The PDK used here is ASAP7 with modified .lib files: the timing, capacitance and power values were changed, while the .lef, .gds and wire RC files are unchanged. All results below are for the modified .lib, and differ from what the original PDK gives.

[config.mk]
export PLATFORM = asap7
export DESIGN_NAME = perf_counters
export DESIGN_NICKNAME = d
export VERILOG_FILES = /design/src/rtl/perf_counters_pkg.sv /design/src/rtl/perf_counter64.sv /design/src/rtl/perf_counters.sv
export SDC_FILE = /design/constraint.sdc
export NUM_CORES = 1
export LEC_CHECK = 0
export ABC_AREA = 0
export BUFFER_PORTS_ARGS = -buffer_cell BUFx2_ASAP7_75t_R
export CAP_MARGIN = 20
export CELL_PAD_IN_SITES_DETAIL_PLACEMENT = 1
export CELL_PAD_IN_SITES_GLOBAL_PLACEMENT = 1
export CORE_UTILIZATION = 40
export CORNER = TC
export CTS_BUF_LIST = BUFx8_ASAP7_75t_R
export DETAILED_ROUTE_END_ITERATION = 6
export HOLD_SLACK_MARGIN = 5.0
export PLACE_DENSITY = 0.8
export SYNTH_ARGS = -nofsm -noshare
export SYNTH_HDL_FRONTEND = slang
export SYNTH_SLANG_ARGS = --single-unit
export TC_NLDM_LIB_FILES = /design/modified/asap7sc7p5t_AO_RVT_TT_nldm_211120.lib /design/modified/asap7sc7p5t_INVBUF_RVT_TT_nldm_220122.lib /design/modified/asap7sc7p5t_OA_RVT_TT_nldm_211120.lib /design/modified/asap7sc7p5t_SIMPLE_RVT_TT_nldm_211120.lib /design/modified/asap7sc7p5t_SEQ_RVT_TT_nldm_220123.lib
[constraint.sdc]
# times in ps, capacitances in fF
create_clock -name clk -period 940 [get_ports clk]
set_input_delay 0 -clock clk [delete_from_list [all_inputs] [get_ports clk]]
set_output_delay 0 -clock clk [all_outputs]
set_load 0.5 [all_outputs]
[src/rtl/perf_counters_pkg.sv]
// Shared definitions for the performance-counter block: register offsets,
// CTRL bit positions, the default ID constant and a byte-lane merge helper.
package perf_counters_pkg;

  // Word offsets on adr_i.
  typedef enum logic [2:0] {
    ADR_CTRL    = 3'd0,
    ADR_CYC_LO  = 3'd1,
    ADR_CYC_HI  = 3'd2,
    ADR_INSN_LO = 3'd3,
    ADR_INSN_HI = 3'd4,
    ADR_LIMIT   = 3'd5,
    ADR_ID      = 3'd6,
    ADR_RSVD    = 3'd7
  } reg_adr_e;

  // CTRL register bit positions.
  localparam int CTRL_ENABLE = 0;
  localparam int CTRL_CLEAR  = 1;
  localparam int CTRL_HALT   = 2;

  // Value returned by the ID register unless overridden ("perf" in ASCII).
  localparam logic [31:0] ID_DEFAULT = 32'h7065_7266;

  // Merge new data into an old word one byte lane at a time.
  function automatic logic [31:0] merge_bytes(input logic [31:0] old_word,
                                              input logic [31:0] new_word,
                                              input logic [3:0]  sel);
    logic [31:0] result;
    result = old_word;
    for (int b = 0; b < 4; b++) begin
      if (sel[b]) result[8*b +: 8] = new_word[8*b +: 8];
    end
    return result;
  endfunction

endpackage

[src/rtl/perf_counter64.sv]
// 64-bit event counter with synchronous clear; clear wins over increment.
module perf_counter64 (
  input  logic        clk,
  input  logic        reset,
  input  logic        clear,
  input  logic        inc,
  output logic [63:0] count
);

  logic [63:0] count_q;

  // Count register: reset and clear both zero it, otherwise step on inc.
  always_ff @(posedge clk) begin
    // NOTE: sequential state is always assigned with <= so every flop in the
    // design samples pre-edge values regardless of block ordering.
    if (reset) begin
      count_q <= '0;
    end else if (clear) begin
      count_q <= '0;
    end else if (inc) begin
      count_q <= count_q + 64'd1;
    end
  end

  assign count = count_q;

endmodule

[src/rtl/perf_counters.sv]
// Wishbone-attached cycle / retired-instruction counters with HI-word
// snapshots, an optional cycle limit and a sticky halt request to the core.
module perf_counters
  import perf_counters_pkg::*;
#(
  parameter logic [31:0] LIMIT_INIT = 32'h0,
  parameter logic [31:0] ID_VALUE   = ID_DEFAULT
) (
  input  logic        clk,
  input  logic        reset,
  input  logic        cyc_i,
  input  logic        stb_i,
  input  logic        we_i,
  input  logic [3:0]  sel_i,
  input  logic [2:0]  adr_i,
  input  logic [31:0] dat_i,
  output logic [31:0] dat_o,
  output logic        ack_o,
  input  logic        retire_i,
  output logic        halt_o
);

  logic        req;
  logic        wr_req;
  logic        rd_req;
  reg_adr_e    adr;
  logic        ctrl_wr;
  logic        clear;
  logic        enable;
  logic [31:0] limit;
  logic        limit_hit;
  logic        count_en;
  logic [63:0] cyc_count;
  logic [63:0] insn_count;
  logic [31:0] cyc_hi_snap;
  logic [31:0] insn_hi_snap;
  logic [31:0] rd_value;

  // A new access is accepted only when no ack is outstanding, so a held
  // strobe produces one access every two cycles.
  assign req     = cyc_i & stb_i & ~ack_o;
  assign wr_req  = req & we_i;
  assign rd_req  = req & ~we_i;
  assign adr     = reg_adr_e'(adr_i);
  assign ctrl_wr = wr_req & (adr == ADR_CTRL) & sel_i[0];
  assign clear   = ctrl_wr & dat_i[CTRL_CLEAR];

  // The limit compare uses the registered count. Gating the increment with
  // the compare as well keeps the counter parked exactly at LIMIT during the
  // one cycle before halt_o rises.
  assign limit_hit = (limit != 32'd0) && (cyc_count >= {32'd0, limit});
  assign count_en  = enable & ~halt_o & ~limit_hit;

  perf_counter64 u_cyc (
    .clk   (clk),
    .reset (reset),
    .clear (clear),
    .inc   (count_en),
    .count (cyc_count)
  );

  perf_counter64 u_insn (
    .clk   (clk),
    .reset (reset),
    .clear (clear),
    .inc   (count_en & retire_i),
    .count (insn_count)
  );

  // Read mux for the addressed register.
  always_comb begin
    // NOTE: every always_comb output gets a default first so no path can
    // leave it unassigned and infer a latch.
    rd_value = '0;
    case (adr)
      ADR_CTRL:    rd_value[CTRL_HALT:CTRL_ENABLE] = {halt_o, 1'b0, enable};
      ADR_CYC_LO:  rd_value = cyc_count[31:0];
      ADR_CYC_HI:  rd_value = cyc_hi_snap;
      ADR_INSN_LO: rd_value = insn_count[31:0];
      ADR_INSN_HI: rd_value = insn_hi_snap;
      ADR_LIMIT:   rd_value = limit;
      ADR_ID:      rd_value = ID_VALUE;
      default:     rd_value = '0;
    endcase
  end

  // Bus response: ack one cycle after each accepted request; read data is
  // only driven during the ack cycle of a read.
  always_ff @(posedge clk) begin
    if (reset) begin
      ack_o <= 1'b0;
      dat_o <= '0;
    end else begin
      ack_o <= req;
      dat_o <= rd_req ? rd_value : 32'd0;
    end
  end

  // HI snapshots latch the upper word at the edge that ends a LO read.
  always_ff @(posedge clk) begin
    if (reset) begin
      cyc_hi_snap  <= '0;
      insn_hi_snap <= '0;
    end else begin
      if (rd_req && adr == ADR_CYC_LO)  cyc_hi_snap  <= cyc_count[63:32];
      if (rd_req && adr == ADR_INSN_LO) insn_hi_snap <= insn_count[63:32];
    end
  end

  // Control/limit registers and the sticky halt request.
  always_ff @(posedge clk) begin
    if (reset) begin
      enable <= 1'b1;
      limit  <= LIMIT_INIT;
      halt_o <= 1'b0;
    end else begin
      if (ctrl_wr) enable <= dat_i[CTRL_ENABLE];
      if (wr_req && adr == ADR_LIMIT) limit <= merge_bytes(limit, dat_i, sel_i);
      if ((ctrl_wr && dat_i[CTRL_HALT]) || limit_hit) halt_o <= 1'b1;
    end
  end

endmodule
[asap7_excerpts/config.mk]
# Some lines of asap7/config.mk
# A value set with ?= is a default, which the design's own settings replace.
export DONT_USE_CELLS          = *x1p*_ASAP7* *xp*_ASAP7*
export DONT_USE_CELLS          += SDF* ICG*
export IO_PLACER_H             ?= M4
export IO_PLACER_V             ?= M5
export PLACE_DENSITY ?= 0.60
export MIN_ROUTING_LAYER       ?= M2
export MIN_CLK_ROUTING_LAYER   ?= M4
export MAX_ROUTING_LAYER       ?= M7
[asap7_excerpts/tech.lef]
# Some lines of asap7/lef/asap7_tech_1x_201209.lef
LAYER M2
  TYPE ROUTING ;
  DIRECTION HORIZONTAL ;
  WIDTH 0.018 ;
  PITCH 0.045 0.036 ;
END M2
LAYER M3
  TYPE ROUTING ;
  DIRECTION VERTICAL ;
  PITCH 0.036 ;
  WIDTH 0.018 ;
END M3
LAYER M4
  TYPE ROUTING ;
  DIRECTION HORIZONTAL ;
  PITCH 0.048 ;
  WIDTH 0.024 ;
END M4
LAYER M5
  TYPE ROUTING ;
  DIRECTION VERTICAL ;
  PITCH 0.048 ;
  WIDTH 0.024 ;
END M5
LAYER M6
  TYPE ROUTING ;
  DIRECTION HORIZONTAL ;
  PITCH 0.064 ;
  WIDTH 0.032 ;
END M6
LAYER M7
  TYPE ROUTING ;
  DIRECTION VERTICAL ;
  PITCH 0.064 ;
  WIDTH 0.032 ;
  TYPE ROUTING ;
  DIRECTION VERTICAL ;
END M7
# Some lines of asap7/lef/asap7sc7p5t_28_R_1x_220121a.lef
SITE asap7sc7p5t
  CLASS CORE ;
  SIZE 0.054 BY 0.270 ;
END asap7sc7p5t
[asap7_excerpts/setRC.tcl]
# Some lines of asap7/setRC.tcl
# kohm/um and fF/um, for estimates until the routed wires are extracted.
set_layer_rc -layer M2 -resistance 4.62311E-02 -capacitance 1.84542E-01
set_layer_rc -layer M3 -resistance 3.63251E-02 -capacitance 1.53955E-01
set_layer_rc -layer M4 -resistance 2.03083E-02 -capacitance 1.89434E-01
set_layer_rc -layer M5 -resistance 1.93005E-02 -capacitance 1.71593E-01
set_layer_rc -layer M6 -resistance 1.18619E-02 -capacitance 1.76146E-01
set_layer_rc -layer M7 -resistance 1.25311E-02 -capacitance 1.47030E-01
set_wire_rc -signal -resistance 3.23151E-02 -capacitance 1.73323E-01
set_wire_rc -clock -resistance 5.13971E-02 -capacitance 1.44549E-01
[asap7_excerpts/modified/cells.lib]
/* modified .lib: these are not the original PDK's values */
/* Excerpt of the modified library that the flow read. It holds, for a selection of cell families,
   the type with the most instances after synthesis of run 1. It also covers part of the worst setup
   path after synthesis of run 1. Some of that path's arcs have their delay table, with only the
   index points near the path's slews and loads. Further tables are examples, with their first few
   index points only. Units and nominal conditions, the same in each file, are given once. Other
   cells, attributes and tables are omitted. */
/* /design/modified/asap7sc7p5t_AO_RVT_TT_nldm_211120.lib (modified) */
library (asap7sc7p5t_AO_RVT_TT_nldm_211120) {
  delay_model : table_lookup;
  capacitive_load_unit (1,ff);
  leakage_power_unit : "1pW";
  time_unit : "1ps";
  voltage_unit : "1V";
  nom_voltage : 0.7;
  lu_table_template (delay_template_7x7_x1) {
    variable_1 : input_net_transition;
    variable_2 : total_output_net_capacitance;
  }
  cell (AO21x1_ASAP7_75t_R) {
    area : 0.08748;
    leakage_power () {
      value : 93.4264;
    }
    pin (Y) {
      direction : output;
      function : "(A1 * A2) + (B)";
      max_capacitance : 46.08;
      timing () {
        related_pin : "A1";
        timing_sense : positive_unate;
        timing_type : combinational;
        cell_rise (delay_template_7x7_x1) {
          index_1 ("5, 10");
          index_2 ("0.72, 1.44, 2.88");
          values ( \
            "16.9968, 20.3328, 26.3947", \
            "18.1262, 21.4606, 27.5169" \
          );
        }
      }
    }
    pin (A1) {
      direction : input;
      capacitance : 0.467061;
    }
    pin (A2) {
      direction : input;
      capacitance : 0.478817;
    }
    pin (B) {
      direction : input;
      capacitance : 0.479419;
    }
  }
}
/* /design/modified/asap7sc7p5t_INVBUF_RVT_TT_nldm_220122.lib (modified) */
library (asap7sc7p5t_INVBUF_RVT_TT_nldm_211120) {
  lu_table_template (delay_template_7x7_x1) {
    variable_1 : input_net_transition;
    variable_2 : total_output_net_capacitance;
  }
  cell (BUFx2_ASAP7_75t_R) {
    area : 0.0729;
    leakage_power () {
      value : 80.4913;
    }
    pin (Y) {
      direction : output;
      function : "A";
      max_capacitance : 92.16;
    }
    pin (A) {
      direction : input;
      capacitance : 0.454137;
    }
  }
  cell (BUFx6f_ASAP7_75t_R) {
    area : 0.1458;
    pin (Y) {
      direction : output;
      function : "A";
      max_capacitance : 184.32;
      timing () {
        related_pin : "A";
        timing_sense : positive_unate;
        timing_type : combinational;
        cell_fall (delay_template_7x7_x1) {
          index_1 ("10, 20, 40");
          index_2 ("2.88, 5.76, 11.52, 23.04");
          values ( \
            "25.8213, 29.1069, 34.6073, 44.4206", \
            "31.0402, 34.2792, 39.7802, 49.5702", \
            "39.8196, 43.2194, 48.9115, 58.7818" \
          );
        }
      }
    }
    pin (A) {
      direction : input;
      capacitance : 1.02244;
    }
  }
  cell (INVx1_ASAP7_75t_R) {
    area : 0.04374;
    leakage_power () {
      value : 45.5313;
    }
    pin (Y) {
      direction : output;
      function : "!A";
      max_capacitance : 46.08;
      timing () {
        related_pin : "A";
        timing_sense : negative_unate;
        timing_type : combinational;
        cell_rise (delay_template_7x7_x1) {
          index_1 ("5, 10");
          index_2 ("0.72, 1.44");
          values ( \
            "11.8112, 16.8285", \
            "14.8759, 19.8632" \
          );
        }
      }
    }
    pin (A) {
      direction : input;
      capacitance : 0.607529;
    }
  }
}
/* /design/modified/asap7sc7p5t_OA_RVT_TT_nldm_211120.lib (modified) */
library (asap7sc7p5t_OA_RVT_TT_nldm_211120) {
  lu_table_template (delay_template_7x7_x1) {
    variable_1 : input_net_transition;
    variable_2 : total_output_net_capacitance;
  }
  power_lut_template (power_template_7x7_x1) {
    variable_1 : input_transition_time;
    variable_2 : total_output_net_capacitance;
  }
  cell (OA211x2_ASAP7_75t_R) {
    area : 0.11664;
    leakage_power () {
      value : 126.757;
    }
    pin (Y) {
      direction : output;
      function : "(A1 * B * C) + (A2 * B * C)";
      max_capacitance : 92.16;
      timing () {
        related_pin : "A1";
        timing_sense : positive_unate;
        timing_type : combinational;
        cell_rise (delay_template_7x7_x1) {
          index_1 ("5, 10");
          index_2 ("1.44, 2.88");
          values ( \
            "38.2923, 44.3864", \
            "40.3433, 46.4449" \
          );
        }
      }
      internal_power () {
        related_pin : "C";
        when : "(!A1 * A2 * B)";
        rise_power (power_template_7x7_x1) {
          index_1 ("5, 10, 20");
          index_2 ("1.44, 2.88, 5.76");
          values ( \
            "0.184276, 0.190328, 0.198062", \
            "0.182345, 0.188535, 0.1968", \
            "0.180971, 0.186685, 0.194453" \
          );
        }
      }
    }
    pin (A1) {
      direction : input;
      capacitance : 0.614996;
    }
    pin (A2) {
      direction : input;
      capacitance : 0.651304;
    }
    pin (B) {
      direction : input;
      capacitance : 0.496203;
    }
    pin (C) {
      direction : input;
      capacitance : 0.509612;
    }
  }
}
/* /design/modified/asap7sc7p5t_SIMPLE_RVT_TT_nldm_211120.lib (modified) */
library (asap7sc7p5t_SIMPLE_RVT_TT_nldm_211120) {
  lu_table_template (delay_template_7x7_x1) {
    variable_1 : input_net_transition;
    variable_2 : total_output_net_capacitance;
  }
  power_lut_template (power_template_7x7_x1) {
    variable_1 : input_transition_time;
    variable_2 : total_output_net_capacitance;
  }
  cell (AND3x1_ASAP7_75t_R) {
    area : 0.08748;
    leakage_power () {
      value : 52.3952;
    }
    pin (Y) {
      direction : output;
      function : "(A * B * C)";
      max_capacitance : 46.08;
    }
    pin (A) {
      direction : input;
      capacitance : 0.695911;
    }
    pin (B) {
      direction : input;
      capacitance : 0.652558;
    }
    pin (C) {
      direction : input;
      capacitance : 0.651702;
    }
  }
  cell (AND3x2_ASAP7_75t_R) {
    area : 0.10206;
    pin (Y) {
      direction : output;
      function : "(A * B * C)";
      max_capacitance : 92.16;
      timing () {
        related_pin : "C";
        timing_sense : positive_unate;
        timing_type : combinational;
        cell_fall (delay_template_7x7_x1) {
          index_1 ("20, 40, 80");
          index_2 ("1.44, 2.88, 5.76");
          values ( \
            "25.3203, 28.5366, 34.2003", \
            "32.2814, 35.5708, 41.2545", \
            "41.8402, 45.4034, 51.2424" \
          );
        }
      }
    }
    pin (A) {
      direction : input;
      capacitance : 0.69674;
    }
    pin (B) {
      direction : input;
      capacitance : 0.64995;
    }
    pin (C) {
      direction : input;
      capacitance : 0.689255;
    }
  }
  cell (MAJx2_ASAP7_75t_R) {
    area : 0.13122;
    leakage_power () {
      value : 180.91;
    }
    pin (Y) {
      direction : output;
      function : "(A * B) + (A * C) + (B * C)";
      max_capacitance : 92.16;
      timing () {
        related_pin : "A";
        timing_sense : positive_unate;
        timing_type : combinational;
        cell_rise (delay_template_7x7_x1) {
          index_1 ("5, 10");
          index_2 ("1.44, 2.88, 5.76");
          values ( \
            "38.5975, 45.4465, 57.0756", \
            "41.2249, 48.0603, 59.6888" \
          );
        }
      }
    }
    pin (A) {
      direction : input;
      capacitance : 0.555785;
    }
    pin (B) {
      direction : input;
      capacitance : 1.04877;
    }
    pin (C) {
      direction : input;
      capacitance : 0.891879;
    }
  }
  cell (NAND2x1_ASAP7_75t_R) {
    area : 0.08748;
    leakage_power () {
      value : 47.4425;
    }
    pin (Y) {
      direction : output;
      function : "(!A) + (!B)";
      max_capacitance : 46.08;
      timing () {
        related_pin : "A";
        timing_sense : negative_unate;
        timing_type : combinational;
        cell_rise (delay_template_7x7_x1) {
          index_1 ("5, 10, 20");
          index_2 ("0.72, 1.44");
          values ( \
            "12.245, 15.7427", \
            "14.2691, 17.8817", \
            "18.5858, 22.1303" \
          );
        }
      }
      internal_power () {
        related_pin : "B";
        rise_power (power_template_7x7_x1) {
          index_1 ("5, 10");
          index_2 ("0.72, 1.44, 2.88");
          values ( \
            "0.207468, 0.215721, 0.222405", \
            "0.199306, 0.205772, 0.213251" \
          );
        }
      }
    }
    pin (A) {
      direction : input;
      capacitance : 1.28724;
    }
    pin (B) {
      direction : input;
      capacitance : 1.28743;
    }
  }
  cell (NOR2x1_ASAP7_75t_R) {
    area : 0.08748;
    leakage_power () {
      value : 51.6996;
    }
    pin (Y) {
      direction : output;
      function : "(!A * !B)";
      max_capacitance : 46.08;
      timing () {
        related_pin : "A";
        timing_sense : negative_unate;
        timing_type : combinational;
        cell_rise (delay_template_7x7_x1) {
          index_1 ("5, 10");
          index_2 ("0.72, 1.44");
          values ( \
            "12.4398, 16.2004", \
            "14.4552, 18.2454" \
          );
        }
      }
    }
    pin (A) {
      direction : input;
      capacitance : 1.15156;
    }
    pin (B) {
      direction : input;
      capacitance : 1.16976;
    }
  }
  cell (OR2x2_ASAP7_75t_R) {
    area : 0.08748;
    pin (Y) {
      direction : output;
      function : "(A) + (B)";
      max_capacitance : 92.16;
      timing () {
        related_pin : "A";
        timing_sense : positive_unate;
        timing_type : combinational;
        cell_fall (delay_template_7x7_x1) {
          index_1 ("40, 80, 160");
          index_2 ("2.88, 5.76, 11.52");
          values ( \
            "58.7165, 68.2597, 84.8384", \
            "70.3613, 80.1853, 97.2524", \
            "86.2938, 96.7043, 114.165" \
          );
        }
      }
    }
    pin (A) {
      direction : input;
      capacitance : 0.592859;
    }
    pin (B) {
      direction : input;
      capacitance : 0.609294;
    }
  }
  cell (OR3x1_ASAP7_75t_R) {
    area : 0.08748;
    leakage_power () {
      value : 72.1141;
    }
    pin (Y) {
      direction : output;
      function : "(A) + (B) + (C)";
      max_capacitance : 46.08;
    }
    pin (A) {
      direction : input;
      capacitance : 0.692066;
    }
    pin (B) {
      direction : input;
      capacitance : 0.647083;
    }
    pin (C) {
      direction : input;
      capacitance : 0.647417;
    }
  }
  cell (OR4x2_ASAP7_75t_R) {
    area : 0.11664;
    pin (Y) {
      direction : output;
      function : "(A) + (B) + (C) + (D)";
      max_capacitance : 92.16;
      timing () {
        related_pin : "D";
        timing_sense : positive_unate;
        timing_type : combinational;
        cell_fall (delay_template_7x7_x1) {
          index_1 ("40, 80, 160");
          index_2 ("2.88, 5.76");
          values ( \
            "93.6622, 105.945", \
            "103.092, 115.584", \
            "116.631, 129.595" \
          );
        }
      }
    }
    pin (A) {
      direction : input;
      capacitance : 0.695275;
    }
    pin (B) {
      direction : input;
      capacitance : 0.645345;
    }
    pin (C) {
      direction : input;
      capacitance : 0.641539;
    }
    pin (D) {
      direction : input;
      capacitance : 0.661913;
    }
  }
  cell (OR5x1_ASAP7_75t_R) {
    area : 0.11664;
    pin (Y) {
      direction : output;
      function : "(A) + (B) + (C) + (D) + (E)";
      max_capacitance : 46.08;
      timing () {
        related_pin : "B";
        timing_sense : positive_unate;
        timing_type : combinational;
        cell_fall (delay_template_7x7_x1) {
          index_1 ("10, 20, 40");
          index_2 ("1.44, 2.88, 5.76");
          values ( \
            "76.1746, 88.1933, 107.919", \
            "79.7049, 91.7364, 111.443", \
            "86.8856, 98.9069, 118.605" \
          );
        }
      }
      timing () {
        related_pin : "C";
        timing_sense : positive_unate;
        timing_type : combinational;
        cell_fall (delay_template_7x7_x1) {
          index_1 ("10, 20");
          index_2 ("1.44, 2.88, 5.76");
          values ( \
            "80.7663, 92.8348, 112.542", \
            "84.16, 96.2413, 115.926" \
          );
        }
      }
    }
    pin (A) {
      direction : input;
      capacitance : 0.604493;
    }
    pin (B) {
      direction : input;
      capacitance : 0.54951;
    }
    pin (C) {
      direction : input;
      capacitance : 0.547567;
    }
    pin (D) {
      direction : input;
      capacitance : 0.548304;
    }
    pin (E) {
      direction : input;
      capacitance : 0.591954;
    }
  }
  cell (XNOR2x2_ASAP7_75t_R) {
    area : 0.16038;
    leakage_power () {
      value : 113.538;
    }
    pin (Y) {
      direction : output;
      function : "(A * B) + (!A * !B)";
      max_capacitance : 92.16;
      timing () {
        related_pin : "A";
        timing_sense : positive_unate;
        timing_type : combinational;
        when : "B";
        cell_rise (delay_template_7x7_x1) {
          index_1 ("5, 10, 20");
          index_2 ("1.44, 2.88");
          values ( \
            "25.6957, 30.0322", \
            "27.0505, 31.3865", \
            "29.6885, 34.0101" \
          );
        }
      }
    }
    pin (A) {
      direction : input;
      capacitance : 0.807304;
    }
    pin (B) {
      direction : input;
      capacitance : 0.780489;
    }
  }
}
/* /design/modified/asap7sc7p5t_SEQ_RVT_TT_nldm_220123.lib (modified) */
library (asap7sc7p5t_SEQ_RVT_TT_nldm_220123) {
  lu_table_template (delay_template_7x7) {
    variable_1 : input_net_transition;
    variable_2 : total_output_net_capacitance;
  }
  power_lut_template (passive_power_template_7x1) {
    variable_1 : input_transition_time;
  }
  cell (DFFHQNx1_ASAP7_75t_R) {
    area : 0.2916;
    leakage_power () {
      value : 140.14;
    }
    pin (QN) {
      direction : output;
      function : "IQN";
      max_capacitance : 46.08;
      timing () {
        related_pin : "CLK";
        timing_sense : non_unate;
        timing_type : rising_edge;
        cell_fall (delay_template_7x7) {
          index_1 ("5, 10");
          index_2 ("0.72, 1.44");
          values ( \
            "47.2124, 52.6543", \
            "49.0207, 54.4612" \
          );
        }
      }
    }
    pin (CLK) {
      direction : input;
      capacitance : 0.43201;
      internal_power () {
        when : "(!D * !QN)";
        fall_power (passive_power_template_7x1) {
          index_1 ("5, 10, 20");
          values ( \
            "0.453331, 0.45062, 0.44596" \
          );
        }
      }
    }
    pin (D) {
      direction : input;
      capacitance : 0.508528;
    }
    ff (IQN,IQNN) {
      clocked_on : "CLK";
      next_state : "!D";
    }
  }
}
(results with the modified .lib)
After elaboration in Yosys (flattened, before gate mapping)
Index checks and enable logic that the tools add are counted.
Operators by class
  eq/ne operators: 6
  order comparisons: 1
  mux-type cells: 2
  add/subtract/negate cells: 2
  reduce and logical (&&, ||, !) cells: 14
  bitwise operators: 15
Operators with widths (number)
  $pmux W29 S6: 1
  $add A64 B1 Y64 const B: 2
  $ge A64 B32 Y1: 1
  $reduce_bool A32 Y1: 1
  $pmux W3 S7: 1
  $and A1 B1 Y1: 10
  $eq A3 B3 Y1 const B: 3
  $reduce_and A2 Y1: 4
  $eq A3 B2 Y1 const B: 2
  $logic_and A1 B1 Y1: 5
  $not A1 Y1: 5
  $reduce_or A2 Y1: 2
  $eq A3 B1 Y1 const B: 1
  $logic_not A3 Y1: 1
  $logic_or A1 B1 Y1: 1
Word-level totals
  input bits: 45
  word-level logic and storage cells: 52
  register bits after elaboration: 259
  output and inout port bits: 34

Longest topological paths before layout
Gate-level depths: netlist of run 1.
  depth in word-level cells: 7
  mapped depth: 13
  mapped depth without buffers: 9

Hierarchy
From an unflattened synthesis of run 1, not the netlist that was laid out.
Second synthesis, totals
  cell total of the unflattened synthesis: 1737
  area, all modules: 217.694 um^2
Modules (own cells, without submodules)
  perf_counter64: cells an instance 478, seq. area each 18.662 um^2, area each 57.183 um^2, instances 2
  perf_counters: cells an instance 781, seq. area each 38.200 um^2, area each 103.328 um^2, instances 1

Worst setup path after synthesis of run 1
No wires, ideal clock.
  kind: flip-flop to flip-flop
  from: reg u_insn.count_q[1], in the netlist u_insn.count[1]
  to: reg u_insn.count_q[59], in the netlist u_insn.count[59]
  library setup time: 5.9 ps
  data arrival time: 847.5 ps
  clock period less this slack: 853.4 ps
  buffers on the path: 3
  data required time: 934.1 ps
  path slack: 86.6 ps
  cell stages (with the launch flop): 13
  cells stage by stage: DFFHQNx1 > BUFx6f > OR5x1 > OR5x1 > BUFx6f > OR2x2 > BUFx6f > OR5x1 > OR4x2 > OR2x2 > OR5x1 > OR3x1 > AND3x2
Between the ends
  longest elaborated chain between the ends: 1
Ends and longest elaborated chain
  start, declared: line perf_counter64.sv:10  | logic [63:0] count_q;
  start signal, assigned: line perf_counter64.sv:21  | count_q <= count_q + 64'd1;
  $add A64 B1 Y64: line perf_counter64.sv:21
No other way between the ends.
A chain may end at the register's enable or synchronous reset.

Worst setup path in the final report of run 1
  from: reg u_insn.count_q[0], in the netlist u_insn.count[0]
  to: reg u_insn.count_q[59], in the netlist u_insn.count[59]
Same word-level chain as after synthesis.

Cells and area after synthesis of run 1, for the excerpt's cell types
Instances and area
  DFFHQNx1: number 259, area 75.524 um^2
  INVx1: number 170, area 7.436 um^2
  BUFx2: number 153, area 11.154 um^2
  NAND2x1: number 146, area 12.772 um^2
  OA211x2: number 142, area 16.563 um^2
  OR3x1: number 101, area 8.835 um^2
  NOR2x1: number 69, area 6.036 um^2
  AO21x1: number 57, area 4.986 um^2
  AND3x1: number 47, area 4.112 um^2
  OR2x2: number 36, area 3.149 um^2
  XNOR2x2: number 34, area 5.453 um^2
  OR5x1: number 22, area 2.566 um^2
  BUFx6f: number 4, area 0.583 um^2
  MAJx2: number 1, area 0.131 um^2
  OR4x2: number 1, area 0.117 um^2
  AND3x2: number 1, area 0.102 um^2
  other types (22): number 346, area 41.932 um^2
  total: number 1589, area 201.452 um^2

Worst setup path after synthesis of run 1, arc by arc
No wires, ideal clock.
Launch
  kind: flip-flop to flip-flop
  clock arrival at the launching flip-flop: 0.0 ps
Arc by arc
  DFFHQNx1: timing arc CLK -> QN, transitions rise -> fall, slew at the input 0.0 ps, fanout 1, output load 1.02 fF, cell delay 47.7 ps
  BUFx6f: timing arc A -> Y, transitions fall -> fall, slew at the input 22.2 ps, fanout 6, output load 5.19 fF, cell delay 34.6 ps
  OR5x1: timing arc B -> Y, transitions fall -> fall, slew at the input 15.8 ps, fanout 5, output load 3.19 fF, cell delay 92.4 ps
  OR5x1: timing arc E -> Y, transitions fall -> fall, slew at the input 55.7 ps, fanout 1, output load 1.02 fF, cell delay 92.1 ps
  BUFx6f: timing arc A -> Y, transitions fall -> fall, slew at the input 31.1 ps, fanout 9, output load 6.29 fF, cell delay 39.7 ps
  OR2x2: timing arc B -> Y, transitions fall -> fall, slew at the input 18.2 ps, fanout 1, output load 1.02 fF, cell delay 42.8 ps
  BUFx6f: timing arc A -> Y, transitions fall -> fall, slew at the input 17.4 ps, fanout 10, output load 6.46 fF, cell delay 33.6 ps
  OR5x1: timing arc C -> Y, transitions fall -> fall, slew at the input 17.7 ps, fanout 6, output load 4.57 fF, cell delay 107.0 ps
  OR4x2: timing arc D -> Y, transitions fall -> fall, slew at the input 70.5 ps, fanout 7, output load 5.58 fF, cell delay 112.5 ps
  OR2x2: timing arc A -> Y, transitions fall -> fall, slew at the input 54.0 ps, fanout 6, output load 4.40 fF, cell delay 67.9 ps
  OR5x1: timing arc E -> Y, transitions fall -> fall, slew at the input 36.3 ps, fanout 2, output load 1.85 fF, cell delay 95.7 ps
  OR3x1: timing arc C -> Y, transitions fall -> fall, slew at the input 41.6 ps, fanout 1, output load 0.67 fF, cell delay 57.8 ps
  AND3x2: timing arc C -> Y, transitions fall -> fall, slew at the input 21.2 ps, fanout 1, output load 0.51 fF, cell delay 23.7 ps
End of the path
  data arrival time: 847.5 ps
  data required time: 934.1 ps
  path slack: 86.6 ps

(results with the modified .lib)
==> results of run 1 <==
==> worst max-delay path, delay by kind of cell, from the launching register on <==
kind             cells  cell delay (ps)
and+or+nand+nor      9              759
DFF                  1               89
==> cells by family (layout without fill, tap and decap cells) <==
logic type / count (synthesis) / after routing
xor gates and xnor gates: 40 / 40
adders and majority gates: 1 / 1
AOI/OAI and AO/OA: 383 / 383
buffers and inverters: 327 / 478
DFF: 259 / 259
and+or+nand+nor: 579 / 579
==> repair_timing <==
action                                 CTS  global route
setup buffers                            0             0
hold buffers                           149             0
endpoints found under the hold margin   70             0
==> per-layer routing <==
layer | up-vias | part of all wire | GRT usage
M3 | 870 | 0.49 | 0.226
M4 | 125 | 0.088 | 0.0227
M6 | 0 | 0 | 0
M2 | 8698 | 0.39 | 0.251
M7 | - | 0 | 0
M1 | 5820 | - | -
M5 | 0 | 0.029 | 0.0262
==> final cells by class <==
| class | instances | area share |
|---|---|---|
| sequential | 259 | 0.341 |
| multi-input combinational | 1003 | 0.482 |
| timing repair buffer | 245 | 0.0822 |
| tap | 164 | 0.0216 |
| clock inverter | 17 | 0.00408 |
| clock buffer | 46 | 0.0363 |
| inverter | 170 | 0.0337 |
==> registers in the layout, indices dropped and copies added, names as in the netlist <==
| signal | flops |
|---|---|
| insn_hi_snap | 32 |
| limit | 32 |
| halt_o | 1 |
| u_insn.count | 64 |
| cyc_hi_snap | 32 |
| ack_o | 1 |
| u_cyc.count | 64 |
| dat_o | 32 |
| enable | 1 |
==> final timing paths <==
path | endpoint | slack [ps] | depth (start not counted)
worst max register to register | u_insn.count[59] | 82 | 9
worst max-delay path | u_insn.count[59] | 82 | 9
worst min register to register | u_cyc.count[36] | 69 | 1
worst min-delay path | limit[2] | 16 | 5
==> Yosys cell counts, types with 36 or more instances <==
cell type,instances,share of area
OR4x1,63,0.032
AO21x1,57,0.025
NAND2x1,146,0.063
OR2x2,36,0.016
DFFHQNx1,259,0.37
BUFx2,153,0.055
INVx1,170,0.037
OR3x1,101,0.044
OAI21x1,47,0.027
OA211x2,142,0.082
AND2x2,42,0.018
AND3x1,47,0.020
NOR2x1,69,0.030
==> metrics by stage <==
stage           util  cell area (um2)  total power, mW  std cells  hold slack [ps]
2_1_floorplan      -              201            0.327       1589             32.7
3_3_place_gp   0.407              202            0.336       1692             58.6
3_5_place_dp   0.407              202            0.336       1692             58.9
4_1_cts        0.447              222            0.606       1904             6.95
5_1_grt        0.447              222            0.622       1904             7.12
6_report       0.447              222            0.605       1904             15.7
==> report_power, final <==
part           total, mW  internal (mW)  switching, mW
logic             0.0686         0.0257         0.0428
clock network      0.271          0.155          0.116
registers          0.266          0.261        0.00525
==> impl_summary.txt, run 1 <==
----------------------------------------------------
[Yosys]
  Synthesized area per cell ... 0.127 um2
  Yosys reg bits ... 259
  Share of the synthesized area in compound gates (AO/OA/AOI/OAI) ... 0.229
  Yosys synthesis warning count ... 1
  Proportion of synthesized chip area in sequential cells ... 0.375
  Net count after synthesis ... 1634
  Post-Syn Area ... 201 um2
  Library cells used by synthesis ... 38
  Adder-cell share of the synthesized area ... 0.000651
  Top_reg_cell synth ... DFFHQNx1
  Fraction of registers with async set/reset ... 0
  Main combinational cell family by area after synthesis ... simple AND/OR/NAND/NOR gates
  Number of standard cells after synthesis ... 1589
  Simple-gate share of the synthesized area ... 0.269
  XOR/XNOR share of the synthesized area ... 0.0318

[STA]
  Worst clock skew ... 10.2 ps
  Count of endpoints failing hold in the final timing report ... 0
  Worst Max-Slew Pin Slew ... 273 ps
  Unrepaired setup endpoints after global routing ... false
  Final setup violation count ... 0
  Post-route setup slack ... 81.7 ps
  Shortest clock period the worst path allows after layout ... 858 ps
  Final Max Tran Viols ... 0
  Worst rel slew slack ... 0.148
  Share of the clock period used by the worst path ... 0.913
  Total negative slack for setup checks ... 0 ps
  Peak Freq ... 1170 MHz

[Power]
  Peak supply drop ... 1000 uV
  P_leak ... 140 nW
  Areal power density over the cells ... 2730 mW/mm2

[Global routing]
  Number of global-route vias before repair ... 14210
  Wire length of the first global-routing pass ... 8080 um
  GRT Residual Overflow ... 0
  Largest net degree at the start of global routing ... 99
  Global-route usage over all layers ... 0.108

[Worst setup path]
  Start-to-end type of the worst setup path ... reg -> reg
  Launch point of the critical path ... u_insn.count[0]
  Kind of capture point of the worst setup path ... flop
  Library cell appearing most often on the critical path ... OR5x1
  Required time reported for the critical path endpoint ... 1056 ps
  Maximum fanout encountered on the critical timing path ... 8
  Delay of the slowest cell on the worst path ... 122 ps
  Critical Path Start Type ... flop
  WP data arrival ... 974 ps
  CP max stage cell ... OR4x2
  CP cell instances ... OR5x1, OR5x1, OR2x2, OR5x1, OR4x2, OR2x2, OR5x1, OR3x1, AND3x2
  Worst R2R Start ... u_insn.count[0]

[Clocking]
  Clock tree from TritonCTS ... built
  Clock Latency Late Sink ... 127 ps
  Post-CTS Resized ... 0
  Maximum number of buffers from clock root to sink ... 3
  Clock Sink Count ... 259
  Register clock-pin slew on the reported worst setup and hold paths ... 20 ps
  Cell at the root of the clock tree ... BUFx8
  H-tree levels ... 2
  Clock buffers created by TritonCTS ... 37

[Drt]
  WL M4 ... 481 um
  First-pass detailed-route iteration total ... 6
  Total wire length ... 5440 um
  Via density per instance ... 8.15
  Average routed wire per standard cell ... 2.86 um
  Number of nets with antenna violations after detailed routing ... 0
  Length of routed M3 wiring ... 2680 um
  Routed length on M2 ... 2120 um
  Count of unresolved DRC violations after routing ... 0
  Count of routing violations after the opening detailed-route iteration ... 415
  Total number of vias ... 15513

[Placement]
  Final weighted congestion of routability-driven global placement ... 0.600
  Count of port buffers added during placement ... 78
  Placement-stage worst setup slack ... 90.2 ps
  HPWL after detailed placement ... 3800 um

[Floorplan]
  Initial core utilization ... 0.406
  Die Outline Area ... 597 um2
  Die height ... 24.4 um
  Ports ... 79
  Die outline width ... 24.4 um
  Floorplan row count ... 82
  Area of the core ... 496 um2

[Final layout]
  Number of fillers in the final layout ... 3129
  FF+latch area ... 75.5 um2
  Number of nets at the end of the flow ... 1761
  Ant diodes ... 0
  Commonest non-fill, non-tap cell in the layout ... DFFHQNx1
  Synthesis-to-finish area growth ... 10.1%
  Most frequent cells in the layout ... 259 x DFFHQNx1, 227 x BUFx2, 178 x INVx1
  Fraction of layout cells with a size suffix above 1 ... 0.370
  Multi-input gate area in the final layout ... 107 um2

[Worst hold path]
  Critical hold path startpoint ... dat_i[2]
  Class of the most critical hold timing path ... in -> reg

[Outcome]
  Outcome ... complete, no violations

[Run]
  Max_cap viols ... 0

----------------------------------------------------
Power figures use the tool's default switching activity.
==> inputs of run 2 (changes only) <==
- clock period: 940 -> 890 ps (I/O delays scaled with it)
(results with the modified .lib)
==> impl_summary.txt, run 2 (synthesized netlist as in run 1, its figures left out) <==
----------------------------------------------------
[Final layout]
  Total non-filler cell area in the finished layout ... 222 um2
  Final cell count without fillers ... 1913
  Synthesis-to-finish area growth ... 10.4%
  Fraction of layout cells with a size suffix above 1 ... 0.373
  Number of nets at the end of the flow ... 1771
  Number of fillers in the final layout ... 3140
  Most frequent cells in the layout ... 259 x DFFHQNx1, 227 x BUFx2, 178 x INVx1
  Commonest non-fill, non-tap cell in the layout ... DFFHQNx1
  Ant diodes ... 0

[Drt]
  Average routed wire per standard cell ... 2.88 um
  Number of nets with antenna violations after detailed routing ... 0
  First-pass detailed-route iteration total ... 4
  Total number of vias ... 15658
  Total wire length ... 5510 um
  Count of routing violations after the opening detailed-route iteration ... 327
  Count of unresolved DRC violations after routing ... 0
  Via density per instance ... 8.19

[Clocking]
  Cell at the root of the clock tree ... BUFx8
  H-tree levels ... 2
  Clock Latency Late Sink ... 124 ps
  Clock Sink Count ... 259
  Clock tree from TritonCTS ... built
  Clock buffers created by TritonCTS ... 36
  Register clock-pin slew on the reported worst setup and hold paths ... 22 ps
  Maximum number of buffers from clock root to sink ... 3
  Post-CTS Resized ... 0

[STA]
  Share of the clock period used by the worst path ... 0.925
  Worst clock skew ... 7.98 ps
  Total negative slack for setup checks ... 0 ps
  Peak Freq ... 1210 MHz
  Post-route setup slack ... 66.4 ps
  Unrepaired setup endpoints after global routing ... false
  Worst Max-Slew Pin Slew ... 274 ps
  Shortest clock period the worst path allows after layout ... 824 ps
  Final Max Tran Viols ... 0
  Count of endpoints failing hold in the final timing report ... 0
  Final setup violation count ... 0
  Worst rel slew slack ... 0.143

[Power]
  Combinational cell fraction of total power ... 0.117
  Fraction of power spent switching nets ... 0.275
  Total power after layout ... 0.630 mW
  Areal power density over the cells ... 2830 mW/mm2
  Part of the power in the clock network ... 0.437
  Seq pwr share ... 0.446
  P_leak ... 141 nW
  Sw Pwr ... 0.173 mW
  Peak supply drop ... 906 uV
  Internal power of the cells ... 0.456 mW

[Global routing]
  Global-route usage over all layers ... 0.110
  Number of global-route vias before repair ... 14552
  Largest net degree at the start of global routing ... 64
  GRT Residual Overflow ... 0
  Wire length of the first global-routing pass ... 8230 um

[Worst setup path]
  Start-to-end type of the worst setup path ... reg -> reg
  CP cell instances ... OR4x1, OR5x1, OR3x1, OR3x1, OR2x2, OR4x1, OR3x1, XOR2x2, AND2x2
  Delay of the slowest cell on the worst path ... 108 ps
  CP max stage cell ... OR4x1
  Count of buffering cells on the critical path with inverters included ... 0
  Library cell appearing most often on the critical path ... OR3x1
  Maximum fanout encountered on the critical timing path ... 7
  Critical Path Start Type ... flop
  Required time reported for the critical path endpoint ... 1000 ps
  Kind of capture point of the worst setup path ... flop
  WP data arrival ... 933 ps
  Cell family with the largest share of critical-path delay ... simple AND/OR/NAND/NOR gates

[Placement]
  Placement-stage worst setup slack ... 70.1 ps
  Post-detailed-placement cell area ... 203 um2
  HPWL after detailed placement ... 3870 um
  Count of port buffers added during placement ... 78
  Final weighted congestion of routability-driven global placement ... 0.597
  Post-placement cell count ... 1703

[Floorplan]
  Ports ... 79
  Die height ... 24.4 um
  Area of the core ... 496 um2
  Die Outline Area ... 597 um2
  Die outline width ... 24.4 um
  Floorplan row count ... 82
  Initial core utilization ... 0.406

[Worst hold path]
  Class of the most critical hold timing path ... in -> reg

[Outcome]
  Outcome ... complete, no violations

[Run]
  Max_cap viols ... 0

----------------------------------------------------
==> run 2: changes by cell type in the layout (fill, tap and decap cells not counted), sizes merged <==
cell	before	now
INV	187	188
BUF	291	299
==> run 2: power groups by stage <==
stage          Combinational [mW]  Clock [mW]  Sequential [mW]
3_5_place_dp               0.0646           0            0.292
4_1_cts                    0.0728       0.276            0.281
2_1_floorplan              0.0570           0            0.288
3_3_place_gp               0.0640           0            0.292
5_1_grt                    0.0763       0.290            0.281
6_report                   0.0737       0.275            0.281
==> run 2: area by class of cell <==
class                      count  area, um2  area share
timing repair buffer         256       19.5      0.0875
sequential                   259       75.5       0.339
multi-input combinational   1003        107       0.480
tap                          164       4.78      0.0215
clock buffer                  43       7.52      0.0338
clock inverter                18      0.919     0.00413
inverter                     170       7.48      0.0336
==> run 2: routing by layer <==
layer  routed length, um  GRT usage
M2                  2130      0.257
M3                  2700      0.227
M4                   504     0.0215
M5                   171     0.0268
M6                     1          0
M7                     0          0
==> run 2: stage by stage <==
stage / hold slack (ps) / utilization
after floorplan: 32.7 / -
after global placement: 58.6 / 0.409
after detailed placement: 58.8 / 0.409
after CTS: 6.12 / 0.448
after global routing: 7.02 / 0.448
final: 12.8 / 0.448
==> run 2: timing repair <==
item / in CTS / in global routing
hold buffers: 149 / 0
setup buffers: 0 / 0
hold endpoints to repair: 72 / 0
==> run 2: path summary, 6_finish.rpt <==
check | end | cells past startpoint | slack [ps] | start
max | u_cyc.count[47] | 9 | 66 | u_cyc.count[0]
min | dat_o[0] | 4 | 13 | adr_i[1]
max reg2reg | u_cyc.count[47] | 9 | 66 | u_cyc.count[0]
min reg2reg | u_cyc.count[25] | 1 | 70 | u_cyc.count[25]
==> run 2: worst min-delay path: stages <==
cell	delay [ps]
BUFx2	38
AND3x1	39
NOR3x1	37
AND2x2	34
==> inputs of run 3 (changes only) <==
- HOLD_SLACK_MARGIN: 5.0 -> 15.0
(results with the modified .lib)
==> impl_summary.txt, run 3 (synthesized netlist as in run 1, its figures left out) <==
----------------------------------------------------
[Worst setup path]
  Critical Path Start Type ... flop
  WP data arrival ... 934 ps
  Start-to-end type of the worst setup path ... reg -> reg
  Kind of capture point of the worst setup path ... flop
  Register-to-register setup slack ... 65 ps
  Maximum fanout encountered on the critical timing path ... 7
  Required time reported for the critical path endpoint ... 1000 ps

[Clocking]
  Clock Latency Late Sink ... 125 ps
  Register clock-pin slew on the reported worst setup and hold paths ... 23 ps
  Clock Sink Count ... 259
  Cell at the root of the clock tree ... BUFx8
  Clock tree from TritonCTS ... built
  Post-CTS Resized ... 0
  H-tree levels ... 2
  Maximum number of buffers from clock root to sink ... 3
  Clock buffers created by TritonCTS ... 36

[Global routing]
  Number of global-route vias before repair ... 14682
  Largest net degree at the start of global routing ... 64
  Global-route usage over all layers ... 0.110
  GRT Residual Overflow ... 0
  Wire length of the first global-routing pass ... 8270 um

[Floorplan]
  Die height ... 24.4 um
  Ports ... 79
  Die outline width ... 24.4 um
  Area of the core ... 496 um2
  Initial core utilization ... 0.406
  Die Outline Area ... 597 um2
  Floorplan row count ... 82

[STA]
  Peak Freq ... 1210 MHz
  Share of the clock period used by the worst path ... 0.927
  Final setup violation count ... 0
  Post-route setup slack ... 65.3 ps
  Worst Max-Slew Pin Slew ... 275 ps
  Total negative slack for setup checks ... 0 ps
  Worst rel slew slack ... 0.141
  Count of endpoints failing hold in the final timing report ... 0
  Shortest clock period the worst path allows after layout ... 825 ps
  Final Max Tran Viols ... 0
  Unrepaired setup endpoints after global routing ... false
  Worst clock skew ... 8.06 ps

[Drt]
  WL M4 ... 501 um
  Via density per instance ... 8.17
  Uppermost layer routed ... M5
  Count of unresolved DRC violations after routing ... 0
  Total wire length ... 5550 um
  Length of routed M3 wiring ... 2740 um
  Count of routing violations after the opening detailed-route iteration ... 306
  Number of nets with antenna violations after detailed routing ... 0
  Average routed wire per standard cell ... 2.89 um
  Total number of vias ... 15688
  Routed length on M2 ... 2140 um
  First-pass detailed-route iteration total ... 4

[Final layout]
  Ant diodes ... 0
  Number of nets at the end of the flow ... 1779
  Fraction of layout cells with a size suffix above 1 ... 0.376
  Commonest non-fill, non-tap cell in the layout ... DFFHQNx1
  Synthesis-to-finish area growth ... 10.7%
  Most frequent cells in the layout ... 259 x DFFHQNx1, 235 x BUFx2, 178 x INVx1

[Power]
  Fraction of power spent switching nets ... 0.275
  P_leak ... 141 nW
  Peak supply drop ... 1050 uV
  Part of the power in the clock network ... 0.437
  Seq pwr share ... 0.445
  Combinational cell fraction of total power ... 0.118
  Internal power of the cells ... 0.457 mW
  Areal power density over the cells ... 2830 mW/mm2
  Sw Pwr ... 0.174 mW

[Run]
  Max_cap viols ... 0

[Placement]
  Count of port buffers added during placement ... 78
  HPWL after detailed placement ... 3870 um
  Placement-stage worst setup slack ... 70.1 ps
  Final weighted congestion of routability-driven global placement ... 0.597

[Outcome]
  Outcome ... complete, no violations

[Worst hold path]
  Class of the most critical hold timing path ... in -> reg

----------------------------------------------------
-- run 3: changes by cell type in the layout (fill, tap and decap cells not counted) --
cell   delta
BUFx2     +8
-- run 3: power by group through the flow --
stage	Combinational [mW]	Clock (mW)	Sequential [mW]
after floorplan	0.0570	0	0.288
after global placement	0.0640	0	0.292
after detailed placement	0.0646	0	0.292
after CTS	0.0736	0.276	0.281
after global routing	0.0771	0.289	0.281
final	0.0746	0.275	0.281
-- run 3: worst paths after layout --
kind	depth (start not counted)	from	endpoint
setup / recovery	9	u_cyc.count[0]	u_cyc.count[47]
hold / removal	6	retire_i	u_insn.count[17]
setup reg to reg	9	u_cyc.count[0]	u_cyc.count[47]
hold reg to reg	1	u_cyc.count[36]	u_cyc.count[36]
-- run 3: worst max-delay path, stage by stage, from the launching register on --
cell	delay, ps
DFFHQNx1	83
OR4x1	108
OR5x1	100
OR3x1	79
OR3x1	84
OR2x2	72
OR4x1	91
OR3x1	105
XOR2x2	62
AND2x2	22
-- run 3: through the flow --
step | cells | utilization | hold WS [ps] | power (mW) | instance area [um2]
after detailed placement | 1703 | 0.409 | 58.8 | 0.357 | 203
after global placement | 1702 | 0.409 | 58.6 | 0.356 | 203
final | 1921 | 0.450 | 25.3 | 0.631 | 223
after global routing | 1921 | 0.450 | 23.8 | 0.647 | 223
after floorplan | 1589 | - | 32.7 | 0.345 | 201
after CTS | 1921 | 0.450 | 16.5 | 0.630 | 223
-- run 3: what timing repair did --
action | in CTS | in global routing
hold endpoints to repair | 78 | 0
setup buffers | 0 | 0
hold buffers | 157 | 0
-- run 3: layer usage --
metal	vias up	GRT usage
M5	0	0.0275
M4	128	0.0232
M7	-	0
M3	937	0.230
M6	0	0
M1	5855	-
M2	8768	0.254
-- run 3: cell type report --
class,instances,area [um2]
fillers,3146,273
multi-input cells,1003,107
flip-flops and latches,259,75.5
repair buffers,264,20.0
clock buffers,43,7.52
inverters,170,7.48
well taps,164,4.78
clock inverters,18,0.919
